$ cat config.mk
export PLATFORM = asap7
export DESIGN_NAME = baud_frame_timer
export DESIGN_NICKNAME = d
export VERILOG_FILES = /design/src/rtl/baud_frame_timer.sv
export SDC_FILE = /design/constraint.sdc
export NUM_CORES = 1
export LEC_CHECK = 0
export ABC_AREA = 1
export BUFFER_PORTS_ARGS = -buffer_cell BUFx4_ASAP7_75t_R
export CORE_ASPECT_RATIO = 1.5
export CORE_MARGIN = 0.75
export CORE_UTILIZATION = 50
export CORNER = TC
export DETAILED_ROUTE_END_ITERATION = 8
export MAX_ROUTING_LAYER = M5
export PLACE_DENSITY_LB_ADDON = 0.1
export SLEW_MARGIN = 20
export SYNTH_ARGS = -nofsm -noshare
export SYNTH_HDL_FRONTEND = slang
export SYNTH_SLANG_ARGS = --single-unit
$ cat constraint.sdc
# times in ps, capacitances in fF
create_clock -name sysclk -period 381 [get_ports sysclk]
set_input_delay 76.2 -clock sysclk [delete_from_list [all_inputs] [get_ports sysclk]]
set_output_delay 76.2 -clock sysclk [all_outputs]
set_load 1 [all_outputs]
$ cat src/rtl/baud_frame_timer.sv
// baud_frame_timer: times one serial frame of 7..12 bits from a runtime
// divisor. Emits a one-cycle bit_tick per bit, at bit boundaries in TX mode
// and at bit centres in RX mode. Supports pause via enable, abort, and
// rejection of an out-of-range divisor.
//
// state | meaning
// ------+---------------------------------------------------------------
// IDLE  | waiting for an accepted trigger; counters cleared
// RUN   | frame in progress; phase counts cycles within a bit
module baud_frame_timer #(
    parameter int DIV_W = 16,
    parameter int IDX_W = 4
) (
    input  logic             sysclk,
    input  logic             reset,
    input  logic             trigger,
    input  logic             enable,
    input  logic             abort,
    input  logic             rx_mode,
    input  logic [DIV_W-1:0] div,
    input  logic [1:0]       data_bits,
    input  logic             parity_en,
    input  logic             stop2,
    output logic             bit_tick,
    output logic [IDX_W-1:0] bit_idx,
    output logic             busy,
    output logic             finish,
    output logic             cfg_err
);

    typedef enum logic {
        S_IDLE = 1'b0,
        S_RUN  = 1'b1
    } state_t;

    localparam logic [DIV_W-1:0] DIV_ONE = DIV_W'(1);
    localparam logic [DIV_W-1:0] DIV_MIN = DIV_W'(2);
    localparam logic [IDX_W-1:0] IDX_ONE = IDX_W'(1);
    // start + 5 data + stop, minus one: the last index of the shortest frame
    localparam logic [IDX_W-1:0] IDX_BASE = IDX_W'(6);

    state_t           state_q, state_d;
    logic [DIV_W-1:0] div_l_q, div_l_d;
    logic [DIV_W-1:0] phase_q, phase_d;
    logic [IDX_W-1:0] bit_cnt_q, bit_cnt_d;
    logic [IDX_W-1:0] last_idx_q, last_idx_d;
    logic [IDX_W-1:0] bit_idx_q, bit_idx_d;
    logic             tick_q, tick_d;
    logic             finish_q, finish_d;
    logic             cfg_err_q, cfg_err_d;

    logic             start_req;
    logic             div_ok;
    logic             phase_wrap;
    logic [IDX_W-1:0] frame_last;

    assign start_req  = trigger && enable;
    assign div_ok     = (div >= DIV_MIN);
    assign phase_wrap = (phase_q == (div_l_q - DIV_ONE));
    // Frame fields are folded into the last bit index once, at accept time
    assign frame_last = IDX_BASE + IDX_W'(data_bits) + IDX_W'(parity_en)
                        + IDX_W'(stop2);

    // Next-state, counter and output-pulse logic
    always_comb begin
        state_d    = state_q;
        div_l_d    = div_l_q;
        phase_d    = phase_q;
        bit_cnt_d  = bit_cnt_q;
        last_idx_d = last_idx_q;
        bit_idx_d  = '0;
        tick_d     = 1'b0;
        finish_d   = 1'b0;
        cfg_err_d  = 1'b0;

        case (state_q)
            S_IDLE: begin
                if (start_req) begin
                    if (div_ok) begin
                        state_d    = S_RUN;
                        div_l_d    = div;
                        bit_cnt_d  = '0;
                        last_idx_d = frame_last;
                        // RX starts half a bit in so ticks land mid-bit
                        phase_d    = rx_mode ? (div >> 1) : '0;
                    end else begin
                        cfg_err_d = 1'b1;
                    end
                end
            end
            S_RUN: begin
                if (abort) begin
                    state_d   = S_IDLE;
                    phase_d   = '0;
                    bit_cnt_d = '0;
                end else if (enable) begin
                    if (phase_wrap) begin
                        phase_d   = '0;
                        tick_d    = 1'b1;
                        bit_idx_d = bit_cnt_q;
                        bit_cnt_d = bit_cnt_q + IDX_ONE;
                        if (bit_cnt_q == last_idx_q) begin
                            finish_d  = 1'b1;
                            state_d   = S_IDLE;
                            bit_cnt_d = '0;
                        end
                    end else begin
                        phase_d = phase_q + DIV_ONE;
                    end
                end
            end
            default: begin
                state_d   = S_IDLE;
                phase_d   = '0;
                bit_cnt_d = '0;
            end
        endcase
    end

    // State, counters and registered output pulses
    always_ff @(posedge sysclk or posedge reset) begin
        if (reset) begin
            state_q    <= S_IDLE;
            div_l_q    <= '0;
            phase_q    <= '0;
            bit_cnt_q  <= '0;
            last_idx_q <= '0;
            bit_idx_q  <= '0;
            tick_q     <= 1'b0;
            finish_q   <= 1'b0;
            cfg_err_q  <= 1'b0;
        end else begin
            state_q    <= state_d;
            div_l_q    <= div_l_d;
            phase_q    <= phase_d;
            bit_cnt_q  <= bit_cnt_d;
            last_idx_q <= last_idx_d;
            bit_idx_q  <= bit_idx_d;
            tick_q     <= tick_d;
            finish_q   <= finish_d;
            cfg_err_q  <= cfg_err_d;
        end
    end

    assign bit_tick = tick_q;
    assign bit_idx  = bit_idx_q;
    assign busy     = (state_q == S_RUN);
    assign finish   = finish_q;
    assign cfg_err  = cfg_err_q;

endmodule

# Yosys cells after proc, flatten, opt, wreduce, memory -nomap -nowiden
# Cells that the tools add are included.
# W data, S select, Z words.
# totals
in_bits,26
regBits,48
word_cells,64
# op_classes
magnitude_cmp,1
n_eq_ne,6
add_sub_neg,6
bitwise_logic,1
n_reduce_logical,4
muxes,37
# ops
op,n
$mux W16,5
$mux W4,10
$pmux W16 S2,1
$mux W1,18
$add A16 B1 Y16 const B,1
$eq A16 B16 Y1,1
$ge A16 B2 Y1 const B,1
$sub A16 B1 Y16 const B,1
$mux W15,1
$add A4 B1 Y4,2
$pmux W4 S2,1
$reduce_and A3 Y1,2
$add A3 B2 Y4 const A,1
$add A4 B1 Y4 const B,1
$eq A4 B4 Y1,1
$ne A2 B2 Y1 const B,2
$reduce_and A4 Y1,1
$ne A3 B2 Y1 const B,1
$ne A3 B3 Y1 const B,1
$pmux W1 S2,1
$logic_and A1 B1 Y1,1
$not A1 Y1,1

# Depth between registers and ports, before layout
# Gate-level depths: netlist (run 1).
# logic_depth
ltp_word,6
depth_mapped,15
mapped_depth_nobuf,14

# Worst setup path after synthesis (run 1)
# Ideal clock, no wire load.
# synth_path
path_type,register to register
start,register div_l_q[1]
end,register phase_q[9]
path_buffers,3
path_slack_ps,12.8
arrival_ps,345.3
stages_incl_launch_ff,14
setup_ps,22.9
period_less_slack_ps,368.2
required_ps,358.1
cell_sequence,DFFASRHQNx1 > NAND2x2 > NOR2x2 > BUFx12f > AND3x1 > XNOR2x2 > NOR3x1 > NAND2x1 > NOR2x2 > AOI21x1 > BUFx6f > BUFx12f > OAI21x1 > AOI21x1
# synth_between
elab_chain_len,6
# synth_lines
item,line_no,rtl
from (decl),43,"logic [DIV_W-1:0] div_l_q, div_l_d;"
from (signal assigned),134,div_l_q <= div_l_d;
$sub A16 B1 Y16,59,assign phase_wrap = (phase_q == (div_l_q - DIV_ONE));
$eq A16 B16 Y1,59,
$mux W16,97,if (phase_wrap) begin
$mux W16,96,end else if (enable) begin
$mux W16,92,if (abort) begin
$pmux W16 S2,76,case (state_q)
to (signal assigned),135,phase_q <= phase_d;
to (decl),44,"logic [DIV_W-1:0] phase_q, phase_d;"
# No other way between the ends. The select of a mux whose other input is x is not followed.
# A chain may end at the register's enable or synchronous reset.

# Worst setup path in the final report (run 1)
# layout_path
start,register div_l_q[5]
end,register phase_q[9]
# Same word-level chain as after synthesis.

==> out/qor.yml, run 1 <==
outcome:
  status: "complete, no violations"
power_and_ir_drop:
  power_density_nw_per_um2: 15800
  vdd_drop_max_v: 0.00349
  power.leakage_nw: 43.0
  p_total_mw: 0.999
clock_tree:
  cts_inserted_buffers: 5
  cts_tree: "built"
  clock_latency_ps: 59
  cts_sinks: 48
  htree_levels: 2
  ctsLongestPathBuffers: 2
  clkTransAtPathRegs_ps: 29
  clockRootBuffer: "BUFx4"
  hold_buffers: 0
logic_synthesis:
  synth_top_area_share: 0.345
  netlist_instances: 391
  synth-seq-cells: 48
  synth_cell_type_count: 31
  ys_warn_count: 1
  netlist_area_um2: 52.8
  syn_avg_cell_area_um2: 0.135
  synth.area.top_cells: "DFFASRHQNx1 34%, XOR2x2 7.6%, NOR2x1 7.5%"
  yosysSeqAreaShare: 0.345
  yosysTopAreaCell: "DFFASRHQNx1"
worst_setup_path:
  arrival_ps: 415
  end_kind: "flop"
  crit_type: "reg -> reg"
  required_ps: 423
  reg2reg_slack_ps: 8
  startpoint_type: "flop"
  cp_max_fo: 10
timing:
  worst_pin_slew_ps: 216
  slew_viol_final: 0
  rsz0062_at_grt: "true"
  fin_ws_ps: 8.02
  fmax_mhz: 2680
  finalHoldViolCount: 0
  fin_crit_ps: 373
  fin_skew_ps: 4.11
  setup_viol: 0
  min_period_over_period: 0.979
  slew_headroom: 0.324
placed_design:
  place.gp.congestion: 0.604
  placed_area_um2: 61.0
  pre_cts_ws_ps: 2.05
  port_buffers: 33
  dp_cells: 568
  dp_hpwl_um: 775
grt:
  grt_pass1_wl_mm: 1.58
  track_usage: 0.117
  overflow: 0
  grt_max_degree: 49
  grt_pass1_vias: 3360
layout:
  final_cells: 586
  syn_to_final_growth_pct: 19.6
  fin_nets: 520
  drive_above_1_share: 0.310
  post-route-util: 0.607
  fin_area_um2: 63.1
  num_antenna_cells: 0
floorplanning:
  rows: 46
  fp.coreArea_um2: 104
  io_pins: 34
  start_util: 0.507
  dieArea_um2: 139
  die_width_um: 9.89
  die_height_um: 14.1
route:
  remaining_drc_errors: 0
  vias: 3428
  antenna_left: 0
  drt-wirelength-per-cell_um: 1.63
  drtIter0Drc: 21
  drtPass1Iterations: 6
  routed_wl_um: 957
  via_per_inst: 5.85
worst_hold_path:
  hold_path.class: "in -> reg"
job:
  maxCapViolations: 0
-- worst max-delay path: stages (launching register included) --
cell and delay (ps):
DFFASRHQNx1 79, NAND2x2 27, NOR2x2 29, NAND3x2 32, NOR2x2 20, NOR2x1 16
NOR3x1 16, NAND2x1 22, NOR2x2 17, AOI21x1 27, BUFx10 36, OAI21x1 14
AOI21x1 14
-- metrics by stage --
step	hold WS [ps]	setup TNS (ps)
6_report	40.7	0
5_1_grt	38.3	-38.7
4_1_cts	39.6	0
3_5_place_dp	62.3	0
3_3_place_gp	61.1	0
2_1_floorplan	56.7	0
-- cell usage after synthesis (all sizes together) --
cell	n
DFFASRHQN	48
BUF	16
INV	59
AO21	21
NOR2	52
AND2	10
NAND2	40
XNOR2	5
OR3	1
AND4	8
AOI211	1
OA21	21
NAND3	10
AND3	10
AOI21	28
XOR2	28
FA	1
OAI21	19
NOR3	9
TIEHI	1
OR4	2
OA22	1
-- area by class of cell --
class                   instances  area, um^2
clock buffers                   6       0.714
repair buffers                 64        6.31
flip-flops and latches         48        18.2
tie cells                      48        2.10
fillers                       602        40.9
inverters                      59        2.68
well taps                      92        2.68
clock inverters                 2       0.160
multi-input cells             267        30.2
-- placed cells by master (no fill, tap or decap) --
cell         synthesis  layout
OAI21x1             19      19
AO21x1              21      21
AND2x2               9       9
OR4x1                2       2
FAx1                 1       1
BUFx3                0      28
XOR2x2              25      25
NAND2x2              4       4
NOR2x2               7       7
AOI211x1             1       1
AOI21x1             28      28
NOR3x1               9       9
INVx4                0       1
DFFASRHQNx1         48      48
BUFx10               0       2
OR3x1                1       1
INVx1               56      53
XOR2x1               3       3
AND3x1              10      10
AND2x4               1       1
AND4x1               8       8
BUFx6f               3       2
NOR2x1              45      45
TIEHIx1              1      48
INVx3                1       2
BUFx4                0      38
OA21x2              21      21
INVx2                2       5
NAND3x1              9       8
NAND2x1             36      36
OA22x2               1       1
NAND3x2              1       2
XNOR2x2              5       5
-- what timing repair did --
item                       4_1_cts  5_1_grt
setup endpoints to repair        0       23
resized for setup                0        6
setup buffers                    0        9
-- sequential cells by signal, indices dropped and copies added (netlist names) --
| signal | flops |
|---|---|
| bit_cnt_q | 4 |
| bit_idx | 4 |
| bit_tick | 1 |
| busy | 1 |
| cfg_err | 1 |
| div_l_q | 16 |
| finish | 1 |
| last_idx_q | 4 |
| phase_q | 16 |
-- where the power goes --
part / switching, mW / internal (mW)
registers: 0.0626 / 0.210
logic: 0.336 / 0.302
clock network: 0.0507 / 0.0373
-- logic make-up after synthesis --
kind of cell    share of synthesized area
compound gates                      0.185
simple gates                        0.280
buf+inv                            0.0835
other cells                      0.000829
fa+ha+maj                         0.00387
xor+xnor                            0.101
flops                               0.345
-- per-layer routing --
metal,vias up,part of all wire,wire [um],global-route usage
M1,1386,-,-,-
M7,-,0,0,-
M2,1910,0.36,340,0.182
M5,0,0.030,29,0.0265
M6,0,0,0,-
M3,105,0.57,548,0.210
M4,27,0.040,38,0.0125
-- final timing paths --
path                                    start             to  depth (start not counted)
worst max-delay path               div_l_q[5]     phase_q[9]                         12
worst min-delay path                   div[0]     div_l_q[0]                          2
worst max register to register     div_l_q[5]     phase_q[9]                         12
worst min register to register  last_idx_q[3]  last_idx_q[3]                          1
max in group asynchronous               reset    div_l_q[13]                          2
min in group asynchronous               reset       bit_tick                          2
(Power assumes the default switching activity.)
==> run 2: changes to the inputs <==
--- a/config.mk
+++ b/config.mk
@@ -5,7 +5,8 @@
 export SDC_FILE = /design/constraint.sdc
 export NUM_CORES = 1
 export LEC_CHECK = 0
-export ABC_AREA = 1
+export ABC_AREA = 0
+export ABC_CLOCK_PERIOD_IN_PS = 381
 export BUFFER_PORTS_ARGS = -buffer_cell BUFx4_ASAP7_75t_R
 export CORE_ASPECT_RATIO = 1.5
 export CORE_MARGIN = 0.75
==> out/qor.yml, run 2 <==
outcome:
  status: "complete, but fails checks"
  violations: "setup timing"
worst_hold_path:
  hold_path.class: "in -> reg"
  worstHoldStart: "div[15]"
  whs_path_depth: 2  # unchanged
placed_design:
  pre_cts_ws_ps: -5.30  # -7.35 ps
  port_buffers: 33  # unchanged
  dp_hpwl_um: 839  # +8.2%
  place.gp.congestion: 0.643  # +6.4%
  placed_area_um2: 59.2  # -3.0%
clock_tree:
  clkTransAtPathRegs_ps: 29  # about the same
  hold_buffers: 0  # unchanged
  cts_inserted_buffers: 5  # unchanged
  htree_levels: 2  # unchanged
  ctsLongestPathBuffers: 2  # unchanged
  clock_latency_ps: 60  # about the same
  cts_tree: "built"
  cts_sinks: 48  # unchanged
  clockRootBuffer: "BUFx4"
layout:
  final_cell_mix: "48 x DFFASRHQNx1, 48 x TIEHIx1, 43 x INVx1, 38 x BUFx4, 35 x BUFx3"
  fin_area_um2: 60.3  # -4.3%
  seq_area_um2: 18.2  # unchanged
  fillers: 557  # -7.5%
  num_antenna_cells: 0  # unchanged
  top_regs: "div_l_q: 16 flops, phase_q: 16 flops"
  drive_above_1_share: 0.357  # +0.0470
  syn_to_final_growth_pct: 21.2
  fin_nets: 498  # -4.2%
  multi_input_area_um2: 27.8  # -8.1%
  post-route-util: 0.613  # +0.00631
worst_setup_path:
  crit_family: "simple AND/OR/NAND/NOR gates"
  startpoint_type: "flop"
  startpoint: "div_l_q[0]"
  cp_num_buf_inv: 2  # +1
  worstPathCellList: "BUFx3, AND5x2, XNOR2x2, OR4x1, AND3x1, OR5x2, OR4x1, BUFx6f, NOR2x2"
  reg2reg_slack_ps: -6  # -14 ps
  required_ps: 421  # -2 ps
  critical_path.slowest_cell: "DFFASRHQNx1"
  end_kind: "flop"
  arrival_ps: 427  # +12 ps
  worst-r2r-cell-count: 9  # -3
  worst-path-stages: 9  # -3
  cp_max_fo: 6  # -4
  path_common_cell: "OR4x1"
  r2r-start: "div_l_q[0]"
  crit_type: "reg -> reg"
  slowest_delay_ps: 72  # -8 ps
logic_synthesis:
  synth_commonest_cells: "48 x DFFASRHQNx1, 44 x INVx1, 24 x AND3x1"
  synth_cell_type_count: 37  # +19%
  netlist_area_um2: 49.8  # -5.6%
  ys_dominant_reg_cell: "DFFASRHQNx1"
  async_flop_share: 1.00  # unchanged
  synth_top_area_share: 0.365  # +0.0205
  synth-seq-cells: 48  # unchanged
  ys_warn_count: 1  # unchanged
  netlist_instances: 366  # -6.4%
  yosysMostFrequentCell: "DFFASRHQNx1"
  yosysTopAreaCell: "DFFASRHQNx1"
  synth.area.top_cells: "DFFASRHQNx1 37%, OA21x2 4.5%, XOR2x2 4.5%"
  yosysSeqAreaShare: 0.365  # +0.0205
  syn_avg_cell_area_um2: 0.136  # +0.84%
power_and_ir_drop:
  power_density_nw_per_um2: 7660  # -52%
  p_total_mw: 0.462  # -54%
  seq_power_share: 0.370  # +0.097
  intPower_mw: 0.292  # -47%
  switching_power_mw: 0.170  # -62%
  p_comb_frac: 0.447  # -0.192
  netSwitchingFraction: 0.368  # -0.0811
  pwr-share-clk: 0.183  # +0.095
  vdd_drop_max_v: 0.00231  # -34%
  power.leakage_nw: 44.3  # +2.9%
grt:
  overflow: 0  # unchanged
  grt_pass1_vias: 3700  # +10%
  grt_pass1_wl_mm: 1.79  # +13%
  grt_max_degree: 49  # unchanged
  track_usage: 0.140  # +0.0230
floorplanning:
  rows: 45  # -2.2%
  die_width_um: 9.65  # -2.4%
  io_pins: 34  # unchanged
  dieArea_um2: 132  # -4.9%
  start_util: 0.506  # -0.00150
  fp.coreArea_um2: 98.4  # -5.3%
  die_height_um: 13.7  # -2.5%
timing:
  min_period_over_period: 1.01  # +0.0357
  fmax_mhz: 2590  # -3.5%
  fin_ws_ps: -5.59  # -13.6 ps
  setup_viol: 16  # +16
  hold_slack_ps: 43.9  # +3.19 ps
  finalHoldViolCount: 0  # unchanged
  worst_pin_slew_ps: 229  # +12.6 ps
  fin_skew_ps: 5.21  # +1.10 ps
  slew_headroom: 0.285  # -0.0393
  slew_viol_final: 0  # unchanged
  rsz0062_at_grt: "true"
  fin_crit_ps: 387  # +13.6 ps
route:
  vias: 3891  # +14%
  routed_wl_mm: 1.11  # +16%
  drtPass1Iterations: 4  # -2
  drtIter0Drc: 137  # +550%
  remaining_drc_errors: 0  # unchanged
  drt-wirelength-per-cell_um: 1.98  # +21%
  antenna_left: 0  # unchanged
  via_per_inst: 6.94  # +19%
job:
  maxCapViolations: 0  # unchanged
## run 2: cell count changes in the layout (fill, tap and decap cells not counted), moves of 12 or more
cell and delta:
NOR2x1 -26, AO32x1 +19, AOI21x1 -21, AND3x1 +14, OR3x1 +12, OAI21x1 -14
NAND2x1 -16
## run 2: final timing paths
check | end
max | bit_idx[1]
max reg2reg | bit_idx[1]
min reg2reg | last_idx_q[3]
min in group asynchronous | last_idx_q[1]
min | div_l_q[15]
max in group asynchronous | phase_q[4]
## run 2: logic make-up (layout without fill, tap and decap cells)
group           after synthesis  in the layout  share of synthesized area
compound gates               90             90                      0.208
simple gates                140            140                      0.279
buf+inv                      65            123                     0.0753
fa+ha+maj                     1              1                    0.00410
flops                        48             48                      0.365
xor+xnor                     21             21                     0.0676
other cells                   1             48                   0.000878
## run 2: area by class of cell
cell class | count | area share
clock buffer | 7 | 0.0130
inverter | 45 | 0.0331
multi-input combinational | 252 | 0.461
sequential | 48 | 0.302
tap | 90 | 0.0435
tie | 48 | 0.0348
timing repair buffer | 71 | 0.113
## run 2: timing repair
item	4_1_cts	5_1_grt
cloned	0	0
gates resized for setup	0	1
hold endpoints to repair	0	0
setup buffers	2	2
endpoints found under the setup margin	22	27
pin swaps	0	3
## run 2: metrics by stage
stage / instances / setup TNS, ps
after CTS: 559 / -13.3
after global placement: 550 / -11.8
final: 561 / -64.7
after global routing: 561 / -197
after floorplan: 413 / -37.7
after detailed placement: 550 / -47.4
## run 2: worst register-to-register path: stages, from the launching register on
cell and delay [ps]:
DFFASRHQNx1 72, BUFx3 27, AND5x2 35, XNOR2x2 37, OR4x1 41, AND3x1 21, OR5x2 55, OR4x1 42
BUFx6f 27, NOR2x2 11
## run 2: per-layer routing
metal	track usage	wire length (um)
M2	0.212	366
M3	0.247	628
M4	0.0160	65
M5	0.0384	49
M6	-	0
M7	-	0
## run 2: power groups by stage
stage,Sequential (mW),Combinational (mW),Clock [mW]
2_1_floorplan,0.174,0.151,0
3_3_place_gp,0.175,0.197,0
3_5_place_dp,0.175,0.199,0
4_1_cts,0.171,0.202,0.0852
5_1_grt,0.173,0.215,0.0890
6_report,0.171,0.207,0.0848
==> run 3: changes to the inputs <==
--- a/config.mk
+++ b/config.mk
@@ -13,7 +13,6 @@
 export CORE_UTILIZATION = 50
 export CORNER = TC
 export DETAILED_ROUTE_END_ITERATION = 8
-export MAX_ROUTING_LAYER = M5
 export PLACE_DENSITY_LB_ADDON = 0.1
 export SLEW_MARGIN = 20
 export SYNTH_ARGS = -nofsm -noshare
==> out/qor.yml, run 3 (synthesis gave the netlist of run 2 again) <==
outcome:
  status: "complete, but fails checks"
  violations: "setup timing"
timing:
  worst_pin_slew_ps: 215  # -14.3 ps
  finalHoldViolCount: 0  # unchanged
  min_period_over_period: 1.02  # +0.00304
  slew_headroom: 0.329  # +0.0448
  setup_viol: 19  # +3
  fin_skew_ps: 3.94  # -1.27 ps
  slew_viol_final: 0  # unchanged
  fin_crit_ps: 388  # +1.16 ps
  hold_slack_ps: 45.1  # +1.25 ps
  rsz0062_at_grt: "true"
  fmax_mhz: 2580  # -0.30%
  fin_ws_ps: -6.75  # -1.16 ps
route:
  via_per_inst: 6.94  # about the same
  drtPass1Iterations: 4  # unchanged
  wl_m4_um: 65  # unchanged
  wl_m3_um: 605  # -3.7%
  routed_wl_mm: 1.09  # -2.1%
  vias: 3874  # -0.44%
  antenna_left: 0  # unchanged
  drt-wirelength-per-cell_um: 1.95  # -1.5%
  routedLengthm2_um: 372  # +1.6%
  remaining_drc_errors: 0  # unchanged
  drtIter0Drc: 89  # -35%
worst_setup_path:
  end_kind: "flop"
  r2r-end: "phase_q[4]"
  startpoint: "div_l_q[0]"
  crit_type: "reg -> reg"
  cp-endpoint: "phase_q[4]"
  arrival_ps: 442  # +15 ps
  required_ps: 435  # +13 ps
  worst-r2r-cell-count: 8  # -1
  startpoint_type: "flop"
  r2r-start: "div_l_q[0]"
  reg2reg_slack_ps: -7  # about the same
  cp_max_fo: 10  # +4
clock_tree:
  clock_latency_ps: 59  # about the same
  htree_levels: 2  # unchanged
  cts_sinks: 48  # unchanged
  cts_tree: "built"
  clockRootBuffer: "BUFx4"
  ctsLongestPathBuffers: 2  # unchanged
  hold_buffers: 0  # unchanged
  clkTransAtPathRegs_ps: 28  # about the same
  cts_inserted_buffers: 5  # unchanged
layout:
  top_regs: "div_l_q: 16 flops, phase_q: 16 flops"
  fin_nets: 496  # -0.40%
  num_antenna_cells: 0  # unchanged
  final_cells: 558  # -0.53%
  final_cell_mix: "48 x DFFASRHQNx1, 48 x TIEHIx1, 43 x INVx1, 38 x BUFx4, 34 x BUFx3"
  syn_to_final_growth_pct: 20.4
  drive_above_1_share: 0.355  # -0.00199
power_and_ir_drop:
  power_density_nw_per_um2: 7440  # -2.9%
  power.leakage_nw: 43.9  # -0.91%
  vdd_drop_max_v: 0.00198  # -14%
grt:
  grt_pass1_wl_mm: 1.76  # -1.6%
  track_usage: 0.105  # -0.0347
  overflow: 0  # unchanged
  grt_max_degree: 49  # unchanged
  grt_pass1_vias: 3658  # -1.1%
floorplanning:
  start_util: 0.506  # unchanged
  dieArea_um2: 132  # unchanged
  io_pins: 34  # unchanged
  die_width_um: 9.65  # unchanged
  fp.coreArea_um2: 98.4  # unchanged
  rows: 45  # unchanged
  die_height_um: 13.7  # unchanged
placed_design:
  dp_cells: 550  # unchanged
  port_buffers: 33  # unchanged
  dp_hpwl_um: 831  # -0.94%
  place.gp.congestion: 0.576  # -10%
job:
  maxCapViolations: 0  # unchanged
worst_hold_path:
  hold_path.class: "in -> reg"
[run 3: how the worst min path moves through the flow]
stage	from	endpoint	slack [ps]	cells past startpoint
3_5_place_dp	last_idx_q[3]	last_idx_q[3]	62	1
3_3_place_gp	last_idx_q[3]	last_idx_q[3]	62	1
4_1_cts	div[15]	div_l_q[15]	45	2
5_1_grt	div[15]	div_l_q[15]	42	2
2_1_floorplan	last_idx_q[3]	last_idx_q[3]	58	1
6_report	div[15]	div_l_q[15]	45	2
[run 3: final cells by class]
cell class	count	area [um^2]
Multi-Input combinational cell	252	27.8
Tie cell	48	2.10
Inverter	45	2.01
Sequential cell	48	18.2
Fill cell	583	38.4
Clock inverter	1	0.0729
Clock buffer	5	0.510
Tap cell	90	2.62
Timing Repair Buffer	69	6.63
[run 3: per-stage QoR]
step	setup TNS (ps)	utilization	setup slack, ps	power (mW)	cell area [um^2]
after floorplan	-37.7	-	-8.40	0.325	51.8
after global placement	-11.4	0.601	-3.23	0.372	59.2
after detailed placement	-40.1	0.601	-4.86	0.374	59.2
after CTS	-8.75	0.609	-1.89	0.445	59.9
after global routing	-170	0.609	-10.2	0.460	60.0
final	-56.3	0.609	-6.75	0.446	60.0
[run 3: timing repair]
action,4_1_cts,5_1_grt
setup buffers,2,0
gates resized for setup,0,2
endpoints found under the setup margin,22,25
pin swaps,2,1
[run 3: metal layers]
metal,part of all wire,GRT usage,up-vias
M1,-,-,1460
M2,0.34,0.215,2178
M3,0.56,0.238,193
M4,0.060,0.0160,43
M5,0.039,0.0341,0
M6,0,0,0
M7,0,0,-
[run 3: worst max-delay path, stage by stage, from the launching register on]
cell and delay, ps:
DFFASRHQNx1 77, AND4x2 52, AND4x2 39, XNOR2x2 37, AO211x2 23, OR5x2 58, BUFx3 29, AND2x2 31
AO221x1 33
[run 3: where the power goes]
part / internal, mW / switching, mW
logic: 0.107 / 0.0958
registers: 0.145 / 0.0259
clock network: 0.0252 / 0.0474
total: 0.277 / 0.169
